**src/rtl/alu_decoder_mc.sv**
```systemverilog
// Registered RV32 ALU-op decoder; MUL/DIV ops are held for a programmable latency
// while the core is stalled. Single-cycle ops: 1-cycle latency, back-to-back accept.
module alu_decoder_mc #(
  parameter bit ENABLE_M   = 1'b1,
  parameter int MUL_CYCLES = 4,
  parameter int DIV_CYCLES = 33,
  parameter int CNT_WIDTH  = 6
) (
  input  logic       clk,
  input  logic       rst,
  input  logic       flush,
  input  logic       issue_valid,
  output logic       issue_ready,
  input  logic       addr_calc,
  input  logic [6:0] opcode,
  input  logic [2:0] funct3,
  input  logic [6:0] funct7,
  output logic [3:0] alu_op,
  output logic       alu_valid,
  output logic       illegal,
  output logic       stall
);

  localparam logic [3:0] OP_ADD = 4'd0,  OP_SUB = 4'd1,   OP_XOR = 4'd2,  OP_OR  = 4'd3;
  localparam logic [3:0] OP_AND = 4'd4,  OP_SLL = 4'd5,   OP_SRL = 4'd6,  OP_MUL = 4'd7;
  localparam logic [3:0] OP_DIV = 4'd8,  OP_SRA = 4'd9,   OP_SLT = 4'd10, OP_SLTU = 4'd11;
  localparam logic [3:0] OP_LUI = 4'd12, OP_REM = 4'd13,  OP_DIVU = 4'd14, OP_NA = 4'd15;

  localparam logic [CNT_WIDTH-1:0] MUL_LOAD = CNT_WIDTH'(MUL_CYCLES - 1);
  localparam logic [CNT_WIDTH-1:0] DIV_LOAD = CNT_WIDTH'(DIV_CYCLES - 1);

  typedef enum logic {IDLE, BUSY} state_t;

  state_t               state, state_nxt;
  logic [CNT_WIDTH-1:0] cnt, cnt_nxt;
  logic [3:0]           alu_op_nxt, dec_op;
  logic                 alu_valid_nxt, illegal_nxt;
  logic                 dec_illegal, dec_mul, dec_div, dec_multi;

  assign issue_ready = (state == IDLE);
  assign stall       = (state == BUSY);

  // OP_NA is never a legal result, so illegality falls out of the decoded op.
  always_comb begin
    dec_op  = OP_NA;
    dec_mul = 1'b0;
    dec_div = 1'b0;
    if (addr_calc) begin
      dec_op = OP_ADD;
    end else begin
      case (opcode)
        7'b0110011: begin
          if (funct7 == 7'b0000001) begin
            if (ENABLE_M) begin
              case (funct3)
                3'b000: begin dec_op = OP_MUL;  dec_mul = 1'b1; end
                3'b100: begin dec_op = OP_DIV;  dec_div = 1'b1; end
                3'b101: begin dec_op = OP_DIVU; dec_div = 1'b1; end
                3'b110: begin dec_op = OP_REM;  dec_div = 1'b1; end
                default: dec_op = OP_NA;
              endcase
            end
          end else if (funct7 == 7'b0000000) begin
            case (funct3)
              3'b000:  dec_op = OP_ADD;
              3'b001:  dec_op = OP_SLL;
              3'b010:  dec_op = OP_SLT;
              3'b011:  dec_op = OP_SLTU;
              3'b100:  dec_op = OP_XOR;
              3'b101:  dec_op = OP_SRL;
              3'b110:  dec_op = OP_OR;
              default: dec_op = OP_AND;
            endcase
          end else if (funct7 == 7'b0100000) begin
            if (funct3 == 3'b000)      dec_op = OP_SUB;
            else if (funct3 == 3'b101) dec_op = OP_SRA;
          end
        end
        7'b0010011: begin
          case (funct3)
            3'b000:  dec_op = OP_ADD;
            3'b010:  dec_op = OP_SLT;
            3'b011:  dec_op = OP_SLTU;
            3'b100:  dec_op = OP_XOR;
            3'b110:  dec_op = OP_OR;
            3'b111:  dec_op = OP_AND;
            3'b001:  if (funct7 == 7'b0000000) dec_op = OP_SLL;
            default: begin
              if (funct7 == 7'b0000000)      dec_op = OP_SRL;
              else if (funct7 == 7'b0100000) dec_op = OP_SRA;
            end
          endcase
        end
        7'b0000011, 7'b0100011: if (funct3 == 3'b010) dec_op = OP_ADD;
        7'b1100011: if (funct3 == 3'b000 || funct3 == 3'b001) dec_op = OP_ADD;
        7'b1100111: if (funct3 == 3'b000) dec_op = OP_ADD;
        7'b1101111, 7'b0010111: dec_op = OP_ADD;
        7'b0110111: dec_op = OP_LUI;
        default: dec_op = OP_NA;
      endcase
    end
  end

  assign dec_illegal = (dec_op == OP_NA);
  // A latency of 1 makes the op indistinguishable from a single-cycle one.
  assign dec_multi   = (dec_mul && (MUL_CYCLES > 1)) || (dec_div && (DIV_CYCLES > 1));

  always_comb begin
    state_nxt     = state;
    cnt_nxt       = cnt;
    alu_op_nxt    = alu_op;
    illegal_nxt   = illegal;
    alu_valid_nxt = 1'b0;
    if (flush) begin
      state_nxt = IDLE;
      cnt_nxt   = '0;
    end else begin
      case (state)
        IDLE: begin
          if (issue_valid) begin
            alu_op_nxt  = dec_op;
            illegal_nxt = dec_illegal;
            if (dec_multi) begin
              state_nxt = BUSY;
              cnt_nxt   = dec_mul ? MUL_LOAD : DIV_LOAD;
            end else begin
              alu_valid_nxt = 1'b1;
            end
          end
        end
        default: begin
          if (cnt == CNT_WIDTH'(1)) begin
            state_nxt     = IDLE;
            cnt_nxt       = '0;
            alu_valid_nxt = 1'b1;
          end else begin
            cnt_nxt = cnt - CNT_WIDTH'(1);
          end
        end
      endcase
    end
  end

  always_ff @(posedge clk) begin
    if (rst) begin
      state     <= IDLE;
      cnt       <= '0;
      alu_op    <= OP_NA;
      alu_valid <= 1'b0;
      illegal   <= 1'b0;
    end else begin
      state     <= state_nxt;
      cnt       <= cnt_nxt;
      alu_op    <= alu_op_nxt;
      alu_valid <= alu_valid_nxt;
      illegal   <= illegal_nxt;
    end
  end

endmodule

```
**config.mk**
```make
export PLATFORM = asap7
export DESIGN_NAME = alu_decoder_mc
export DESIGN_NICKNAME = d
export VERILOG_FILES = /design/src/rtl/alu_decoder_mc.sv
export SDC_FILE = /design/constraint.sdc
export NUM_CORES = 1
export LEC_CHECK = 0
export BUFFER_PORTS_ARGS = -buffer_cell BUFx2_ASAP7_75t_R
export CAP_MARGIN = 20
export CELL_PAD_IN_SITES_DETAIL_PLACEMENT = 0
export CELL_PAD_IN_SITES_GLOBAL_PLACEMENT = 1
export CORE_MARGIN = 2
export CORE_UTILIZATION = 37
export CORNER = TC
export CTS_CLUSTER_SIZE = 40
export DETAILED_ROUTE_END_ITERATION = 16
export GPL_ROUTABILITY_DRIVEN = 1
export PLACE_DENSITY_LB_ADDON = 0.15
export SLEW_MARGIN = 0
export SYNTH_ARGS = -nofsm -noshare
export SYNTH_HDL_FRONTEND = slang
export SYNTH_SLANG_ARGS = --single-unit
```
**constraint.sdc**
```tcl
# times in ps, capacitances in fF
create_clock -name clk -period 678 [get_ports clk]
set_clock_uncertainty 5 [all_clocks]
set_input_delay 67.8 -clock clk [delete_from_list [all_inputs] [get_ports clk]]
set_output_delay 67.8 -clock clk [all_outputs]
set_load 1 [all_outputs]
```
==> results.cfg, run 1 <==
[floorplan]
initial_core_util_pct = 39.70
rows = 24
ioPinCount = 30
die_w_um = 10.85
core-area_um2 = 43.74
die_h_um = 10.85
die_area_um2 = 117.7

[setup_path]
critPathKind = reg -> reg
worst-path-max-fanout = 9
worst-endpoint-required_ps = 702
arrival_ps = 382
critPathCaptureType = flip-flop
startpoint_type = flip-flop
path_cells = INVx8 -> OR3x1 -> OR2x6 -> OR4x1 -> OA211x2 -> OR4x1 -> AOI21x1
cpMostUsedCell = OR4x1
max_stage_delay_ps = 100
crit_path_top_delay_cell = DFFHQNx1
r2r_cells = 7

[power_and_ir_drop]
seqPwrFrac_pct = 47.0
swShare_pct = 28.93
p_int_w = 0.00003545
p_comb_share_pct = 26.5
p_per_area_nw_per_um2 = 2438
p_switching_w = 0.00001444
power_leakage_nw = 18.06
p_clk_share_pct = 26.5
peakVddDrop_uv = 429.5

[detailed_routing]
avgRoutedWirePerCell_um = 1.607
ant_nets = 0
wl_um = 376
num_vias = 1465
route.detailed.drc = 0
firstDrtPassIters = 3
vias_per_cell = 6.261
drt_iter0_drc = 29

[worst_hold_path]
hold_depth = 2
hp-class = in -> reg

[timing]
fin_tns_setup_ps = 0
finalHoldViolCount = 0
finalSetupViolCount = 0
rsz0062_at_grt = no
finalCritPeriodShare_pct = 52.88
fin_ws_ps = 319.5
max_freq_ghz = 2.789
worstMarginPinSlew_ps = 110.4
min_period_ps = 358.5
timing.hold.ws_ps = 34.01
finalMaxSlewViolations = 0
max_slew_margin_pct = 65.51

[run_status]
status = finished clean

[logic_synthesis]
syn_inst = 159
synth.distinct_cells = 31
yosysWarnings = 1
yosysTopAreaCellShare_pct = 21.83
netlist_area_um2 = 17.37
syn_nets = 181
yosys.area.top_type = DFFHQNx1
avgSynthCellArea_um2 = 0.1092
netlist_top_cells_area = DFFHQNx1, NAND2x1, OR3x1, OA21x2, AO21x1
ys_seq_area_share_pct = 21.83
ys_ff_latch = 13

[clocking]
cts_setup_buffers = 0
hold_buffers = 0
clk_latency_ps = 42
cts_buffer_depth = 2
cts_root_buf = BUFx2
clkTransAtPathRegs_ps = 25
cts_tree = built
cts_made_buffers = 3
cts.sinks = 13
htreeDepth = 1
ctsResizeCount = 0

[placed_design]
dp_hpwl_um = 325.6
place_congestion = 0.5176
portBuffers = 29
dp_slack_ps = 317.2
post_dp_cell_area_um2 = 20.18

[global_routing]
grt_overflow_total = 0
grt_pass1_vias = 1383
grt_pass1_wl_um = 624
grt_max_degree = 12
track_usage_pct = 3.894

[layout]
area_growth_pct = 17.88
final_util_pct = 46.80
mostFrequentLayoutCell = BUFx2
layout_common_cells = BUFx2, INVx1, NAND2x1, OR3x1, DFFHQNx1
final_area_um2 = 20.47
num-nets-final = 209
regArea_um2 = 3.791
diodes = 0
multiInputGateArea_um2 = 11.68
fill_cells = 276
final_layout_size_suffix_gt1_share_pct = 38.17

[flow_run]
drv_cap = 0
==> worst paths after layout <==
| path | from | endpoint | slack (ps) |
|---|---|---|---|
| max | stall | illegal | 319 |
| min | flush | cnt[4] | 34 |
| max reg2reg | stall | illegal | 319 |
| min reg2reg | alu_op[3] | alu_op[3] | 61 |
==> power by group through the flow <==
stage	logic, W	registers [W]	clock network, W
after CTS	0.0000133	0.0000234	0.0000135
after detailed placement	0.0000133	0.0000244	0
final	0.0000132	0.0000235	0.0000132
after global placement	0.0000132	0.0000244	0
after floorplan	0.00000938	0.0000244	0
after global routing	0.0000140	0.0000235	0.0000141
==> through the flow <==
stage | total power, W | cells
6_report | 0.00004991 | 234
5_1_grt | 0.00005162 | 234
4_1_cts | 0.00005026 | 234
3_5_place_dp | 0.00003771 | 230
3_3_place_gp | 0.00003756 | 230
2_1_floorplan | 0.00003376 | 159
==> per-layer routing <==
metal,GRT usage [%],routed length (um),up-vias
M1,-,-,612
M2,8.727,162,767
M3,7.029,167,69
M4,1.428,28,17
M5,1.807,17,0
M6,0,0,0
M7,0,0,-
==> cells in the mapped netlist, drive strengths merged <==
library cell   n
AND4           4
AO21          11
OA211          5
AND3           8
OR3           13
MAJ            1
NAND2         14
NOR3           1
INV           24
AO221          1
OR2            8
AO33           1
OAI21          5
BUF            6
DFFHQN        13
NOR2           7
NAND3          1
OR4            9
OA21          11
OR5            1
AOI21          7
AND5           2
AOI211         1
AND2           5
==> cells by family (layout without fill, tap and decap cells) <==
group | count (synthesis) | in the layout | synth area share, %
flops | 13 | 13 | 21.83
simple gates | 73 | 73 | 40.30
fa+ha+maj | 1 | 1 | 0.7557
compound gates | 42 | 42 | 26.20
buf+inv | 30 | 57 | 10.92
==> cell type report <==
cell class                 instances  area share [%]
sequential                        13           18.52
tap                               48           6.838
inverter                          24           5.840
clock buffer                       4           1.425
multi-input combinational        116           57.05
timing repair buffer              29           10.33
==> worst max-delay path, delay by kind of cell (launching register included) <==
family	cells	cell delay (ps)
AOI/OAI and AO/OA	2	51
buffers and inverters	1	18
DFF	1	100
and+or+nand+nor	4	168
==> flip-flops by register name, summed over array words and instances, names as in the netlist <==
name       count
illegal        1
alu_op         4
stall          1
alu_valid      1
cnt            6
(Power assumes the default switching activity.)
==> inputs of run 2 (changes only) <==
- ABC_AREA: default -> 1
- clock period: 678 -> 290 ps (I/O delays scaled with it)
==> results.cfg, run 2 <==
[worst_hold_path]
hp-start = rst
hold_depth = 3
hp-class = in -> reg

[floorplan]
die_h_um = 11.51
die_area_um2 = 132.6
ioPinCount = 30
die_w_um = 11.51
core-area_um2 = 54.33
initial_core_util_pct = 38.46
rows = 27

[detailed_routing]
route.detailed.drc = 0
vias_per_cell = 5.343
firstDrtPassIters = 2
ant_nets = 0
wl_um = 385
num_vias = 1528
avgRoutedWirePerCell_um = 1.346
drt_iter0_drc = 56

[setup_path]
timing.critical_path.to = illegal
max_stage_delay_ps = 61
timing.rr.end = illegal
worst-endpoint-required_ps = 318
cp_num_cells = 7
arrival_ps = 272
cp_top_family = simple AND/OR/NAND/NOR gates
critPathCaptureType = flip-flop
crit_path_start = stall
r2r_cells = 7
startpoint_type = flip-flop
cpMostUsedCell = AOI21x1
critPathKind = reg -> reg
crit_path_top_delay_cell = DFFHQNx1
reg2reg_slack_ps = 45
critPathBufInv = 2
path_cells = INVx2 -> OR3x1 -> NOR2x1 -> INVx1 -> AOI21x1 -> NAND3x1 -> AOI21x1
worst-path-max-fanout = 10
r2r_start = stall

[placed_design]
dp_hpwl_um = 349.3
dp_slack_ps = 15.89
portBuffers = 29
place_congestion = 0.5348

[layout]
largest_reg_flops = 6
final_layout_size_suffix_gt1_share_pct = 28.88
num-nets-final = 255
reg_top3 = cnt (6), alu_op (4)
diodes = 0
area_growth_pct = 19.40
regMostFlops = cnt
mostFrequentLayoutCell = NOR2x1
layout_common_cells = NOR2x1, INVx1, BUFx2, NAND2x1, AOI21x1

[clocking]
cts.sinks = 13
htreeDepth = 1
cts_root_buf = BUFx2
cts_buffer_depth = 2
hold_buffers = 1
clk_latency_ps = 42
cts_setup_buffers = 0
cts_tree = built
clkTransAtPathRegs_ps = 26
cts_made_buffers = 3
ctsResizeCount = 0

[global_routing]
grt_pass1_vias = 1490
grt_use_m4_pct = 0.9795
grt_max_degree = 11
track_usage_pct = 3.549
grtUsagem2_pct = 7.784
busiest_layer = M2
grt.m3_usage_pct = 6.811
grt_overflow_total = 0
grt_pass1_wl_um = 642

[logic_synthesis]
synth_common_cells = NOR2x1, INVx1, NAND2x1
ys_seq_area_share_pct = 18.14
yosysWarnings = 1
ys_ff_latch = 13
netlist_area_um2 = 20.89
avgSynthCellArea_um2 = 0.1055
ys_dominant_reg_cell = DFFHQNx1
synth-async-reset-ratio_pct = 0
syn_nets = 220
yosys.area.top_type = DFFHQNx1
synth.distinct_cells = 27
yosysMostFrequentCell = NOR2x1
syn_inst = 198
netlist_top_cells_area = DFFHQNx1, NOR2x1, NAND2x1, AOI21x1, INVx1
yosysTopAreaCellShare_pct = 18.14

[flow_run]
drv_cap = 0

[power_and_ir_drop]
p_per_area_nw_per_um2 = 5440
peakVddDrop_uv = 885.5
power_leakage_nw = 21.60

[timing]
min_period_ps = 244.8
fin_ws_ps = 45.15
timing.hold.ws_ps = 13.14
worstMarginPinSlew_ps = 53.74
finalSetupViolCount = 0
rsz0062_at_grt = no
finalMaxSlewViolations = 0
finalHoldViolCount = 0
max_freq_ghz = 4.084
fin_tns_setup_ps = 0
finalCritPeriodShare_pct = 84.43
max_slew_margin_pct = 83.21

[run_status]
status = finished clean
## run 2: kinds of logic after synthesis
kind of cell	count (synthesis)	share of synthesized area, %
DFF	13	18.14
buffers and inverters	41	10.40
xor gates and xnor gates	1	0.7676
AOI/OAI and AO/OA	46	23.94
and+or+nand+nor	97	46.76
## run 2: metrics by stage
stage / std cells / util (%) / area, um2 / power [W]
floorplan: 198 / - / 20.89 / 0.00008480
global placement: 281 / 45.01 / 24.45 / 0.00009497
detailed placement: 281 / 45.01 / 24.45 / 0.00009486
CTS: 286 / 45.92 / 24.95 / 0.0001364
global route: 286 / 45.92 / 24.95 / 0.0001401
finish: 286 / 45.92 / 24.95 / 0.0001357
## run 2: worst min-delay path by stage
stage and endpoint:
6_report illegal, 5_1_grt illegal, 4_1_cts illegal, 3_5_place_dp illegal, 3_3_place_gp illegal, 2_1_floorplan alu_op[1]
## run 2: cell type report
type,instances,area (um2)
Clock buffer,4,0.4228
Timing Repair Buffer,34,2.537
Tap cell,54,1.575
Inverter,37,1.691
Sequential cell,13,3.791
Fill cell,338,29.38
Multi-Input combinational cell,144,14.93
## run 2: report_power, final
| group | switching [W] | total (W) | internal [W] |
|---|---|---|---|
| Combinational | 0.0000231 | 0.0000377 | 0.0000145 |
| Sequential | 0.000000394 | 0.0000548 | 0.0000544 |
| Clock | 0.0000183 | 0.0000433 | 0.0000250 |
| Total | 0.0000418 | 0.000136 | 0.0000939 |
## run 2: tightest hold or removal path, cell delays in order
cell     delay (ps)
BUFx2            13
BUFx2            24
AOI21x1          10
## run 2: layer usage
metal | wire length, um | part of all wire (%)
M7 | 0 | 0
M6 | 0 | 0
M5 | 20 | 5.2
M4 | 19 | 4.9
M3 | 177 | 46
M2 | 168 | 44
==> inputs of run 3 (changes only) <==
- ABC_AREA: 1 -> 0
- clock period: 290 -> 240 ps (I/O delays scaled with it)
==> results.cfg, run 3 (synthesis gave the netlist of run 1 again) <==
[setup_path]
cpMostUsedCell = OR4x1
cp_num_cells = 7
arrival_ps = 309
critPathCaptureType = flip-flop
crit_path_top_delay_cell = DFFHQNx2
critPathBufInv = 1
worst-path-max-fanout = 3
startpoint_type = flip-flop
r2r_cells = 7
cp_top_family = simple AND/OR/NAND/NOR gates
max_stage_delay_ps = 74
path_cells = INVx8 -> OR3x1 -> OR2x6 -> OR4x1 -> OA211x2 -> OR4x1 -> AOI21x1
worst-endpoint-required_ps = 264
critPathKind = reg -> reg

[detailed_routing]
ant_nets = 0
wl_m2_um = 171
vias_per_cell = 6.074
num_vias = 1640
wl_m4_um = 27
wl_um = 423
avgRoutedWirePerCell_um = 1.567
m3_wirelength_um = 205
route.detailed.drc = 0
drt_iter0_drc = 27
firstDrtPassIters = 2

[placed_design]
dp_hpwl_um = 370
dp_slack_ps = -53.27
place_congestion = 0.5305
dp_cells = 263
portBuffers = 29
post_dp_cell_area_um2 = 23.24

[layout]
num-nets-final = 245
regMostFlops = cnt
diodes = 0
final_area_um2 = 23.85
layout_common_cells = BUFx2, BUFx3, INVx1, NAND2x1, OR3x1
final_util_pct = 54.53
largest_reg_flops = 6
mostFrequentLayoutCell = BUFx2
final_layout_size_suffix_gt1_share_pct = 49.10
instances_no_fill = 270
area_growth_pct = 37.36
reg_top3 = cnt (6), alu_op (4)

[power_and_ir_drop]
swShare_pct = 28.94
seqPwrFrac_pct = 43.9
p_switching_w = 0.00004371
p_comb_share_pct = 31.0
power_leakage_nw = 24.15
p_clk_share_pct = 25.2
peakVddDrop_uv = 1116
p_int_w = 0.0001073
p_per_area_nw_per_um2 = 6331

[timing]
max_slew_margin_pct = 83.61
min_period_ps = 285.3
worstMarginPinSlew_ps = 52.45
fin_tns_setup_ps = -67.56
max_freq_ghz = 3.505
finalHoldViolCount = 0
finalMaxSlewViolations = 0
finalCritPeriodShare_pct = 118.9
rsz0062_at_grt = yes
finalSetupViolCount = 2
fin_ws_ps = -45.27

[global_routing]
grt_pass1_wl_um = 695
grt_pass1_vias = 1560
track_usage_pct = 4.334
grt_max_degree = 12
grt_overflow_total = 0

[clocking]
cts_root_buf = BUFx2
cts_made_buffers = 3
clkTransAtPathRegs_ps = 26
htreeDepth = 1
cts_tree = built
cts.sinks = 13
clk_latency_ps = 42
cts_buffer_depth = 2

[floorplan]
core-area_um2 = 43.74
die_area_um2 = 117.7
initial_core_util_pct = 39.70
die_h_um = 10.85
die_w_um = 10.85
ioPinCount = 30
rows = 24

[worst_hold_path]
hold_depth = 3
hp-class = in -> reg

[flow_run]
drv_cap = 0

[run_status]
violations = setup timing
status = finished with violations
[run 3: cell types whose count changed in the layout (fill, tap and decap cells not counted), sizes merged, moves of 7 or more]
cell / delta
INV: -13
OR2: +7
NAND2: -14
OR4: +9
AOI21: -8
BUF: +31
OR3: +9
NOR2: -34
[run 3: tightest hold or removal path: stages]
cell and delay (ps):
BUFx2 15, BUFx3 17, AOI211x1 9
[run 3: through the flow]
stage | hold slack, ps | power (W)
after floorplan | 15.47 | 0.00009531
after global placement | 44.50 | 0.0001141
after detailed placement | 44.86 | 0.0001149
after CTS | 2.275 | 0.0001516
after global routing | 2.179 | 0.0001560
final | 2.021 | 0.0001510
[run 3: area by class of cell]
cell class / count / area, um2
multi-input cells: 116 / 11.74
well taps: 48 / 1.400
fillers: 268 / 19.89
flip-flops and latches: 13 / 3.805
clock buffers: 4 / 0.2916
inverters: 24 / 1.196
repair buffers: 65 / 5.424
[run 3: repair_timing]
action | CTS | global route
gates resized for setup | 1 | 1
setup buffers | 3 | 0
endpoints found under the hold margin | 2 | 0
pin swaps | 7 | 0
hold buffers | 1 | 0
endpoints found under the setup margin | 4 | 4
[run 3: worst paths after layout]
kind / start / endpoint / slack (ps)
worst min register to register: alu_op[1] / alu_op[1] / 61
worst max-delay path: stall / illegal / -45
worst max register to register: stall / illegal / -45
worst min-delay path: flush / cnt[4] / 2
[run 3: per-layer routing]
| layer | GRT usage (%) | vias to the layer above | part of all wire [%] |
|---|---|---|---|
| M1 | - | 684 | - |
| M2 | 9.252 | 865 | 40 |
| M3 | 8.678 | 74 | 48 |
| M4 | 1.062 | 17 | 6.4 |
| M5 | 1.943 | 0 | 4.5 |
| M6 | 0 | 0 | 0 |
| M7 | 0 | - | 0 |
[run 3: power groups by stage]
stage | Sequential, W | Combinational, W | Clock [W]
after CTS | 0.0000663 | 0.0000469 | 0.0000384
after global routing | 0.0000663 | 0.0000491 | 0.0000407
after floorplan | 0.0000689 | 0.0000264 | 0
final | 0.0000662 | 0.0000468 | 0.0000380
after detailed placement | 0.0000689 | 0.0000460 | 0
after global placement | 0.0000689 | 0.0000452 | 0
